===== config.mk =====
export PLATFORM = asap7
export DESIGN_NAME = d16_wb_arbiter_flat
export DESIGN_NICKNAME = d
export VERILOG_FILES = /design/src/rtl/d16_bus_pkg.sv /design/src/rtl/d16_wb_arbiter_if.sv /design/src/rtl/d16_arb_timeout.sv /design/src/rtl/d16_wb_arbiter.sv /design/src/flat_wrapper.sv
export SDC_FILE = /design/constraint.sdc
export NUM_CORES = 1
export LEC_CHECK = 0
export ABC_AREA = 1
export BUFFER_PORTS_ARGS = -buffer_cell BUFx4_ASAP7_75t_R
export CORE_MARGIN = 2
export CORE_UTILIZATION = 32
export CORNER = BC
export DETAILED_ROUTE_END_ITERATION = 10
export PLACE_DENSITY = 0.82
export SYNTH_ARGS = -nofsm -noshare
export SYNTH_HDL_FRONTEND = slang
export SYNTH_SLANG_ARGS = --single-unit
export TNS_END_PERCENT = 30

===== constraint.sdc =====
# times in ps, capacitances in fF
create_clock -name i_clk -period 220 [get_ports i_clk]
set_input_delay 44 -clock i_clk [delete_from_list [all_inputs] [get_ports i_clk]]
set_output_delay 44 -clock i_clk [all_outputs]
set_load 2 [all_outputs]

===== src/rtl/d16_bus_pkg.sv =====
// Shared types for the d16 Wishbone arbiter: FSM state encoding, master indices, bus widths.
package d16_bus_pkg;

    localparam int D16_AW = 16;
    localparam int D16_DW = 16;

    typedef enum logic [1:0] {
        IDLE = 2'd0,
        GNT0 = 2'd1,
        GNT1 = 2'd2
    } arb_state_e;

    typedef enum logic {
        M0 = 1'b0,
        M1 = 1'b1
    } master_e;

    function automatic arb_state_e gnt_state(input master_e m);
        return (m == M0) ? GNT0 : GNT1;
    endfunction

endpackage


===== src/rtl/d16_wb_arbiter_if.sv =====
// One Wishbone link (master <-> slave). The arbiter uses one per master and one toward the slave.
interface d16_wb_arbiter_if #(
    parameter int AW = 16,
    parameter int DW = 16
);
    logic          cyc;
    logic          stb;
    logic          we;
    logic [AW-1:0] addr;
    logic [DW-1:0] dat_w;
    logic [DW-1:0] dat_r;
    logic          ack;
    logic          stall;
    logic          err;

    modport master (output cyc, stb, we, addr, dat_w,
                    input  dat_r, ack, stall, err);

    modport slave  (input  cyc, stb, we, addr, dat_w,
                    output dat_r, ack, stall, err);
endinterface


===== src/rtl/d16_arb_timeout.sv =====
// Ack watchdog for the arbiter: counts granted strobe cycles without ack and flags the TIMEOUT-th one.
module d16_arb_timeout #(
    parameter int TIMEOUT = 15
) (
    input  logic i_clk,
    input  logic i_reset,
    input  logic i_clr,
    input  logic i_inc,
    output logic o_expire
);
    localparam logic [7:0] LIMIT = 8'(TIMEOUT - 1);

    logic [7:0] cnt_q, cnt_d;

    // NOTE: every combinational output gets a default first so no latch is inferred.
    always_comb begin
        cnt_d = cnt_q;
        if (i_clr)
            cnt_d = '0;
        else if (i_inc)
            cnt_d = cnt_q + 8'd1;
    end

    // Fires during the stall cycle that brings the count up to TIMEOUT.
    assign o_expire = i_inc && (cnt_q == LIMIT);

    // NOTE: sequential state uses non-blocking assignments only.
    always_ff @(posedge i_clk) begin
        if (i_reset)
            cnt_q <= '0;
        else
            cnt_q <= cnt_d;
    end
endmodule


===== src/rtl/d16_wb_arbiter.sv =====
// Two-master / one-slave Wishbone arbiter for the d16 bus, round-robin on ties, grant held for the cyc.
// Optional ack watchdog enabled with `define D16_ARB_TIMEOUT_EN.
module d16_wb_arbiter
    import d16_bus_pkg::*;
#(
    parameter int AW      = D16_AW,
    parameter int DW      = D16_DW,
    parameter int TIMEOUT = 15
) (
    input  logic                  i_clk,
    input  logic                  i_reset,
    d16_wb_arbiter_if.slave       m0_bus,
    d16_wb_arbiter_if.slave       m1_bus,
    d16_wb_arbiter_if.master      s_bus
);
    if ((TIMEOUT < 1) || (TIMEOUT > 255)) begin : g_bad_timeout
        $error("d16_wb_arbiter: TIMEOUT must be in 1..255");
    end

    arb_state_e state_q, state_d;
    master_e    last_q, last_d;

    master_e       sel;
    logic          granted;
    logic          own_cyc, own_stb, own_we;
    logic [AW-1:0] own_addr;
    logic [DW-1:0] own_dat;
    logic          fwd_ack;
    logic          expire;

    // Reset overrides the state so the slave cycle drops in the same cycle reset is seen.
    assign granted = !i_reset && (state_q != IDLE);
    assign sel     = (state_q == GNT1) ? M1 : M0;

    always_comb begin
        own_cyc  = m0_bus.cyc;
        own_stb  = m0_bus.stb;
        own_we   = m0_bus.we;
        own_addr = m0_bus.addr;
        own_dat  = m0_bus.dat_w;
        if (sel == M1) begin
            own_cyc  = m1_bus.cyc;
            own_stb  = m1_bus.stb;
            own_we   = m1_bus.we;
            own_addr = m1_bus.addr;
            own_dat  = m1_bus.dat_w;
        end
    end

    // Slave acks count only against the granted master's live strobe.
    assign fwd_ack = granted && own_cyc && own_stb && s_bus.ack;

`ifdef D16_ARB_TIMEOUT_EN
    d16_arb_timeout #(
        .TIMEOUT (TIMEOUT)
    ) u_timeout (
        .i_clk    (i_clk),
        .i_reset  (i_reset),
        .i_clr    (!granted || fwd_ack),
        .i_inc    (granted && own_cyc && own_stb && !s_bus.ack),
        .o_expire (expire)
    );
`else
    assign expire = 1'b0;
`endif

    always_comb begin
        state_d = state_q;
        last_d  = last_q;
        case (state_q)
            IDLE: begin
                if (m0_bus.cyc && m1_bus.cyc) begin
                    last_d  = (last_q == M0) ? M1 : M0;
                    state_d = gnt_state(last_d);
                end else if (m0_bus.cyc) begin
                    last_d  = M0;
                    state_d = GNT0;
                end else if (m1_bus.cyc) begin
                    last_d  = M1;
                    state_d = GNT1;
                end
            end
            GNT0, GNT1: begin
                if (!own_cyc || expire)
                    state_d = IDLE;
            end
            default: state_d = IDLE;
        endcase
    end

    always_ff @(posedge i_clk) begin
        if (i_reset) begin
            state_q <= IDLE;
            last_q  <= M1;
        end else begin
            state_q <= state_d;
            last_q  <= last_d;
        end
    end

    assign s_bus.cyc   = granted && own_cyc && !expire;
    assign s_bus.stb   = granted && own_stb && !expire;
    assign s_bus.we    = granted && own_we;
    assign s_bus.addr  = granted ? own_addr : '0;
    assign s_bus.dat_w = granted ? own_dat  : '0;

    assign m0_bus.ack   = fwd_ack && (sel == M0);
    assign m1_bus.ack   = fwd_ack && (sel == M1);
    assign m0_bus.err   = expire && (sel == M0);
    assign m1_bus.err   = expire && (sel == M1);
    assign m0_bus.stall = m0_bus.cyc && !(granted && (sel == M0));
    assign m1_bus.stall = m1_bus.cyc && !(granted && (sel == M1));
    assign m0_bus.dat_r = s_bus.dat_r;
    assign m1_bus.dat_r = s_bus.dat_r;
endmodule

===== src/flat_wrapper.sv =====
// flat-port wrapper written by rule: the top's interface ports become plain ports
module d16_wb_arbiter_flat import d16_bus_pkg::*;
#(
    parameter int AW      = D16_AW,
    parameter int DW      = D16_DW,
    parameter int TIMEOUT = 15
)
  (i_clk, i_reset, m0_bus_cyc, m0_bus_stb, m0_bus_we, m0_bus_addr, m0_bus_dat_w, m0_bus_dat_r, m0_bus_ack, m0_bus_stall, m0_bus_err, m1_bus_cyc, m1_bus_stb, m1_bus_we, m1_bus_addr, m1_bus_dat_w, m1_bus_dat_r, m1_bus_ack, m1_bus_stall, m1_bus_err, s_bus_cyc, s_bus_stb, s_bus_we, s_bus_addr, s_bus_dat_w, s_bus_dat_r, s_bus_ack, s_bus_stall, s_bus_err);
  d16_wb_arbiter_if #(.AW(AW), .DW(DW)) m0_bus_i ();
  d16_wb_arbiter_if #(.AW(AW), .DW(DW)) m1_bus_i ();
  d16_wb_arbiter_if #(.AW(AW), .DW(DW)) s_bus_i ();
  input  logic i_clk;
  input  logic i_reset;
  input wire logic [$bits(m0_bus_i.cyc)-1:0] m0_bus_cyc;
  input wire logic [$bits(m0_bus_i.stb)-1:0] m0_bus_stb;
  input wire logic [$bits(m0_bus_i.we)-1:0] m0_bus_we;
  input wire logic [$bits(m0_bus_i.addr)-1:0] m0_bus_addr;
  input wire logic [$bits(m0_bus_i.dat_w)-1:0] m0_bus_dat_w;
  output wire logic [$bits(m0_bus_i.dat_r)-1:0] m0_bus_dat_r;
  output wire logic [$bits(m0_bus_i.ack)-1:0] m0_bus_ack;
  output wire logic [$bits(m0_bus_i.stall)-1:0] m0_bus_stall;
  output wire logic [$bits(m0_bus_i.err)-1:0] m0_bus_err;
  input wire logic [$bits(m1_bus_i.cyc)-1:0] m1_bus_cyc;
  input wire logic [$bits(m1_bus_i.stb)-1:0] m1_bus_stb;
  input wire logic [$bits(m1_bus_i.we)-1:0] m1_bus_we;
  input wire logic [$bits(m1_bus_i.addr)-1:0] m1_bus_addr;
  input wire logic [$bits(m1_bus_i.dat_w)-1:0] m1_bus_dat_w;
  output wire logic [$bits(m1_bus_i.dat_r)-1:0] m1_bus_dat_r;
  output wire logic [$bits(m1_bus_i.ack)-1:0] m1_bus_ack;
  output wire logic [$bits(m1_bus_i.stall)-1:0] m1_bus_stall;
  output wire logic [$bits(m1_bus_i.err)-1:0] m1_bus_err;
  output wire logic [$bits(s_bus_i.cyc)-1:0] s_bus_cyc;
  output wire logic [$bits(s_bus_i.stb)-1:0] s_bus_stb;
  output wire logic [$bits(s_bus_i.we)-1:0] s_bus_we;
  output wire logic [$bits(s_bus_i.addr)-1:0] s_bus_addr;
  output wire logic [$bits(s_bus_i.dat_w)-1:0] s_bus_dat_w;
  input wire logic [$bits(s_bus_i.dat_r)-1:0] s_bus_dat_r;
  input wire logic [$bits(s_bus_i.ack)-1:0] s_bus_ack;
  input wire logic [$bits(s_bus_i.stall)-1:0] s_bus_stall;
  input wire logic [$bits(s_bus_i.err)-1:0] s_bus_err;
  assign m0_bus_i.cyc = m0_bus_cyc;
  assign m0_bus_i.stb = m0_bus_stb;
  assign m0_bus_i.we = m0_bus_we;
  assign m0_bus_i.addr = m0_bus_addr;
  assign m0_bus_i.dat_w = m0_bus_dat_w;
  assign m0_bus_dat_r = m0_bus_i.dat_r;
  assign m0_bus_ack = m0_bus_i.ack;
  assign m0_bus_stall = m0_bus_i.stall;
  assign m0_bus_err = m0_bus_i.err;
  assign m1_bus_i.cyc = m1_bus_cyc;
  assign m1_bus_i.stb = m1_bus_stb;
  assign m1_bus_i.we = m1_bus_we;
  assign m1_bus_i.addr = m1_bus_addr;
  assign m1_bus_i.dat_w = m1_bus_dat_w;
  assign m1_bus_dat_r = m1_bus_i.dat_r;
  assign m1_bus_ack = m1_bus_i.ack;
  assign m1_bus_stall = m1_bus_i.stall;
  assign m1_bus_err = m1_bus_i.err;
  assign s_bus_cyc = s_bus_i.cyc;
  assign s_bus_stb = s_bus_i.stb;
  assign s_bus_we = s_bus_i.we;
  assign s_bus_addr = s_bus_i.addr;
  assign s_bus_dat_w = s_bus_i.dat_w;
  assign s_bus_i.dat_r = s_bus_dat_r;
  assign s_bus_i.ack = s_bus_ack;
  assign s_bus_i.stall = s_bus_stall;
  assign s_bus_i.err = s_bus_err;
  d16_wb_arbiter #(.AW(AW), .DW(DW), .TIMEOUT(TIMEOUT)) u_core (.i_clk(i_clk), .i_reset(i_reset), .m0_bus(m0_bus_i), .m1_bus(m1_bus_i), .s_bus(s_bus_i));
endmodule

==> flow_summary.toml, run 1 <==
[sta]
rsz0062_at_grt = "yes"
setup_viol = 0
period_needed_ps = 216
timing_max_transition_violations_final = 0
finalHoldViolCount = 0
tightestPinTransition_ps = 36.6
share_of_the_clock_period_used_by_the_worst_path_after_layout_pct = 98.3
timing.fmax_mhz = 4620
final.setup_skew_ps = 1.09
fin_tns_setup_ps = 0
slew_headroom_pct = 88.6

[synth]
postSynthAreaPerCell_sq_um = 0.0960
portion_of_the_post_synthesis_area_used_by_sequential_elements_pct = 6.28
post_synth_inst_count = 145
post_synth_instance_area_sq_um = 13.9
synth-seq-cells = 3
synth.lib_cells_used.distinct = 14
ys_warn_count = 1

[critical_path]
critPathCaptureType = "primary output"
crit_path_max_delay_family = "compound AO/OA/AOI/OAI gates"
startpoint_type_of_the_worst_setup_path = "register"
cpPeakStageDelay_ps = 37
r2r_cells = 5
criticalPathCategory = "register to primary output"
crit_top_cell = "OA21x2_ASAP7_75t_R"
number_of_buffers_and_inverters_on_the_critical_path = 3
critical_path.cell_chain = "BUFx3 > AOI21x1 > BUFx6f > OA21x2 > OA21x2 > BUFx4f"
crit_path_top_delay_cell = "DFFHQNx1_ASAP7_75t_R"
worst-path-stages = 6
worstPathArrival_ps = 172
worst-path-max-fanout = 16
worst-endpoint-required_ps = 176

[clock_network]
tritoncts_clock_tree = "built"
cts_num_sinks = 3
clock_tree.htree_level_count = 1
number_of_buffers_added_by_the_clock_tree_synthesis_step = 3
worst_setup_hold_path_clk_slew_ps = 8
cts-root-to-sink-buffers = 2
cts_root_buf = "BUFx2_ASAP7_75t_R"
clk-insertion-delay-late_ps = 26

[drt]
detail_route.drc_violations = 0
vias = 1591
detail_route.iter0.violations = 21
detail_route.vias_per_cell = 5.81
post_detailed_route_count_of_antenna_violating_nets = 0
drtPass1Iterations = 2
drt_wl_total_um = 595
avgRoutedWirePerCell_um = 2.17

[finish]
final_core_util_pct = 62.6
multi_input_gate_area_sq_um = 9.29
fillerInstances = 231
seqCellArea_sq_um = 0.875
fin_nets = 320
instances_no_fill = 274
post_route_cells_drive_above_1_share_pct = 87.7
area.growth.synth_to_final_pct = 82.5
n_antenna_cell = 0

[placed_design]
gpl.final_weighted_congestion = 0.536
place.port_buffers = 111
placed_cells = 269
detailed_place_hpwl_um = 521

[global_routing]
globalRouteOverflowTotal = 0
globalRouteTotalUtil_pct = 6.05
grt_first_pass_wirelength_um = 856
first_global_vias = 1587
largest_net_degree_at_the_start_of_global_routing = 23

[die]
io_pins = 164
die-area_sq_um = 112
die-height_um = 10.6
coreArea_sq_um = 40.6
die-width_um = 10.6
initial_core_util_pct = 34.3
placement_rows = 23

[hold_path]
hold_depth = 1
min_path_type = "register to register"

[power_and_ir_drop]
power.leakage_nw = 19.9
vdd_ir_drop_max_mv = 2.11
powerDensity_mw_per_mm2 = 9490
p_total_uw = 241

[status]
run_status = "finished, final reports clean"

[flow_run]
cap_violations = 0
[timing repair]
item | in CTS | in global routing
setup endpoints to repair | 32 | 34
hold buffers | 0 | 0
gates resized for setup | 2 | 41
setup buffers | 1 | 0
pin swaps | 0 | 5
[registers in the layout, summed over array words and instances (netlist names)]
name	count
u_core.last_q	1
u_core.state_q	2
[cells in the final DEF (no fill, tap or decap)]
master	instances
AND3x1_ASAP7_75t_R	1
AOI21x1_ASAP7_75t_R	4
BUFx2_ASAP7_75t_R	4
BUFx3_ASAP7_75t_R	7
BUFx4_ASAP7_75t_R	78
BUFx4f_ASAP7_75t_R	25
BUFx6f_ASAP7_75t_R	12
DFFHQNx1_ASAP7_75t_R	3
INVx1_ASAP7_75t_R	4
INVx2_ASAP7_75t_R	2
NAND2x1_ASAP7_75t_R	8
NAND2x2_ASAP7_75t_R	2
NOR2x1_ASAP7_75t_R	5
NOR2x2_ASAP7_75t_R	1
OA21x2_ASAP7_75t_R	69
OAI21x1_ASAP7_75t_R	1
TIELOx1_ASAP7_75t_R	2
[power breakdown]
group          leakage, nW  internal, mW  switching, mW  total, mW
clock network        0.174        0.0237         0.0118     0.0355
logic                 19.3         0.115         0.0656      0.180
registers            0.460        0.0234        0.00185     0.0253
[worst paths after layout]
path | startpoint | endpoint | slack, ps
max | u_core.state_q[1]$_SDFFE_PP0P_ | s_bus_dat_w[9] | 4
min | u_core.last_q$_SDFFE_PP1P_ | u_core.last_q$_SDFFE_PP1P_ | 36
max reg2reg | u_core.state_q[0]$_SDFFE_PP0P_ | u_core.last_q$_SDFFE_PP1P_ | 100
min reg2reg | u_core.last_q$_SDFFE_PP1P_ | u_core.last_q$_SDFFE_PP1P_ | 36
[kinds of logic (layout without fill, tap and decap cells)]
family / Yosys count / count (layout) / share of synthesized area, %
DFF: 3 / 3 / 6.28
AOI/OAI and AO/OA: 74 / 74 / 54.8
other: 1 / 2 / 0.314
buffers and inverters: 50 / 132 / 27.1
and+or+nand+nor: 17 / 17 / 11.5
[cell usage after synthesis (all sizes together)]
cell	n	share of area, %
AOI21	4	3.4
OAI21	1	0.84
NOR2	6	4.2
INV	6	2.0
AND3	1	0.63
OA21	69	51
DFFHQN	3	6.3
TIELO	1	0.31
NAND2	10	6.7
BUF	44	25
[worst reg2reg max path, stage by stage (launching register included)]
cell	delay [ps]
DFFHQNx1_ASAP7_75t_R	47
BUFx3_ASAP7_75t_R	22
NAND2x1_ASAP7_75t_R	9
NOR2x1_ASAP7_75t_R	16
AOI21x1_ASAP7_75t_R	13
OAI21x1_ASAP7_75t_R	9
[layer usage]
layer | GRT usage (%) | up-vias | routed length, um | part of all wire (%)
M2 | 10.9 | 726 | 188 | 32
M4 | 4.07 | 80 | 89 | 15
M5 | 4.70 | 21 | 82 | 14
M7 | 0 | - | 0 | 0
M1 | - | 622 | - | -
M6 | 0.724 | 0 | 7 | 1.2
M3 | 10.1 | 142 | 227 | 38
[through the flow]
stage	cell area [sq um]	hold WS, ps	setup WS, ps
floorplan	14.0	35.2	36.2
global placement	24.2	35.8	15.1
detailed placement	24.2	36.2	14.5
finish	25.4	36.2	3.73
CTS	24.7	36.4	0.296
global route	25.4	37.7	-1.22
[cell type report]
type	count	share of cell area, %
multi-input cells	91	36.5
inverters	6	1.15
clock buffers	4	1.15
flip-flops and latches	3	3.44
repair buffers	122	52.1
well taps	46	5.28
tie cells	2	0.344
(Power assumes the default switching activity.)
==> run 2, diff against run 1 <==
Settings changed: GPL_ROUTABILITY_DRIVEN set to 1, PLACE_DENSITY 0.82 to not set, PLACE_DENSITY_LB_ADDON set to 0.08.
==> flow_summary.toml, run 2 (synthesis gave the netlist of run 1 again) <==
[die]
io_pins = 164
coreArea_sq_um = 40.6
die-width_um = 10.6
die-height_um = 10.6
initial_core_util_pct = 34.3
placement_rows = 23
die-area_sq_um = 112

[placed_design]
pre_cts_slack_ps = 11.7
detailed_place_hpwl_um = 549
place.port_buffers = 111
gpl.final_weighted_congestion = 0.549
placed_cells = 267

[clock_network]
cts-root-to-sink-buffers = 2
cts_num_sinks = 3
number_of_buffers_added_by_the_clock_tree_synthesis_step = 3
clk-insertion-delay-late_ps = 25
cts_root_buf = "BUFx2_ASAP7_75t_R"
worst_setup_hold_path_clk_slew_ps = 7
clock_tree.htree_level_count = 1
tritoncts_clock_tree = "built"
cts_hold_buffers = 0

[sta]
rsz0062_at_grt = "yes"
finalHoldViolCount = 0
slew_headroom_pct = 86.3
tightestPinTransition_ps = 43.7
setup_viol = 0
period_needed_ps = 219
share_of_the_clock_period_used_by_the_worst_path_after_layout_pct = 99.4
timing_max_transition_violations_final = 0
final.setup_skew_ps = 0.820
fin_tns_setup_ps = 0
setup_ws_ps = 1.40
timing.fmax_mhz = 4570

[critical_path]
critPathCaptureType = "primary output"
critical_path.cell_chain = "AOI21x1 > BUFx3 > OA21x2 > OA21x2 > BUFx6f"
regToRegEndpoint = "u_core.last_q$_SDFFE_PP1P_"
worst-path-max-fanout = 7
crit_top_cell = "OA21x2_ASAP7_75t_R"
number_of_buffers_and_inverters_on_the_critical_path = 2
worstPathArrival_ps = 175
reg2reg_from = "u_core.state_q[0]$_SDFFE_PP0P_"
cpPeakStageDelay_ps = 50
crit_path_top_delay_cell = "DFFHQNx2_ASAP7_75t_R"
startpoint_type_of_the_worst_setup_path = "register"
setup.reg_to_reg.worst_slack_ps = 98
r2r_cells = 5
criticalPathCategory = "register to primary output"
crit_path_max_delay_family = "compound AO/OA/AOI/OAI gates"
worst-endpoint-required_ps = 176

[drt]
detail_route.vias_per_cell = 5.82
post_detailed_route_count_of_antenna_violating_nets = 0
detail_route.drc_violations = 0
drt_wl_total_um = 639
vias = 1618
avgRoutedWirePerCell_um = 2.30
drtPass1Iterations = 4
detail_route.iter0.violations = 18

[finish]
max_ffs_per_register = 2
n_antenna_cell = 0
layout_commonest_cell = "BUFx4_ASAP7_75t_R"
instances_no_fill = 278
fillerInstances = 240
area.growth.synth_to_final_pct = 89.9
multi_input_gate_area_sq_um = 9.35
post_route_cells_drive_above_1_share_pct = 88.4
fin_nets = 324
top_flop_regs = "u_core.state_q: 2 flops, u_core.last_q: 1 flops"
seqCellArea_sq_um = 0.889
final_cell_mix = "76 x BUFx4_ASAP7_75t_R, 69 x OA21x2_ASAP7_75t_R, 28 x BUFx6f_ASAP7_75t_R"
regMostFlops = "u_core.state_q"

[power_and_ir_drop]
powerDensity_mw_per_mm2 = 9560
power.leakage_nw = 21.6
vdd_ir_drop_max_mv = 2.72

[global_routing]
globalRouteOverflowTotal = 0
grt_first_pass_wirelength_um = 885
globalRouteTotalUtil_pct = 6.33
first_global_vias = 1619
largest_net_degree_at_the_start_of_global_routing = 28

[hold_path]
hold_end = "u_core.state_q[1]$_SDFFE_PP0P_"
hold_path_startpoint = "i_reset"
hold_depth = 2
min_path_type = "input pin to register"

[flow_run]
cap_violations = 0

[status]
run_status = "finished, final reports clean"
[run 2: routing by layer]
metal,global-route usage [%],up-vias,routed length (um)
M4,4.39,101,91
M6,0.223,0,1
M1,-,630,-
M7,0,-,0
M2,10.4,744,188
M3,11.1,134,262
M5,5.63,9,95
[run 2: area by class of cell]
type                    instances  share of cell area (%)
repair buffers                126                    53.6
well taps                      46                    5.07
inverters                       6                    1.21
tie cells                       2                   0.331
clock buffers                   4                    1.10
flip-flops and latches          3                    3.36
multi-input cells              91                    35.3
[run 2: how the worst max path moves through the flow]
stage                            to                      startpoint  cells after the start  slack (ps)
detailed placement   s_bus_addr[15]  u_core.state_q[0]$_SDFFE_PP0P_                      5          12
global placement      s_bus_addr[0]  u_core.state_q[0]$_SDFFE_PP0P_                      5          14
finish              s_bus_dat_w[14]  u_core.state_q[0]$_SDFFE_PP0P_                      5           1
CTS                 s_bus_dat_w[10]  u_core.state_q[0]$_SDFFE_PP0P_                      5        -0.2
floorplan            s_bus_addr[10]  u_core.state_q[1]$_SDFFE_PP0P_                      5          36
global route        s_bus_dat_w[14]  u_core.state_q[0]$_SDFFE_PP0P_                      5          -6
[run 2: what timing repair did]
action                     4_1_cts  5_1_grt
resized for setup                7       69
setup endpoints to repair       36       35
pin swaps                        1        3
gates cloned                     1        3
setup buffers                    1        2
[run 2: where the power goes]
part           internal (mW)  total, mW  switching (mW)
combinational          0.124      0.192          0.0688
sequential            0.0236     0.0257         0.00210
clock                 0.0237     0.0347          0.0110
[run 2: worst reg2reg max path, stage delays in order, from the launching register on]
cell and delay, ps:
DFFHQNx2_ASAP7_75t_R 50, BUFx3_ASAP7_75t_R 20, NAND2x1_ASAP7_75t_R 9, NOR2x1_ASAP7_75t_R 16
AOI21x1_ASAP7_75t_R 14, OAI21x1_ASAP7_75t_R 9
[run 2: metrics by stage]
step | instance area, sq um | total power [mW] | utilization (%) | hold WS [ps]
after detailed placement | 23.9 | 0.197 | 58.9 | 37.2
after floorplan | 14.0 | 0.134 | - | 35.2
after global placement | 23.9 | 0.195 | 58.9 | 35.8
after global routing | 26.4 | 0.262 | 65.2 | 32.0
after CTS | 24.5 | 0.236 | 60.5 | 32.3
final | 26.4 | 0.253 | 65.2 | 32.6
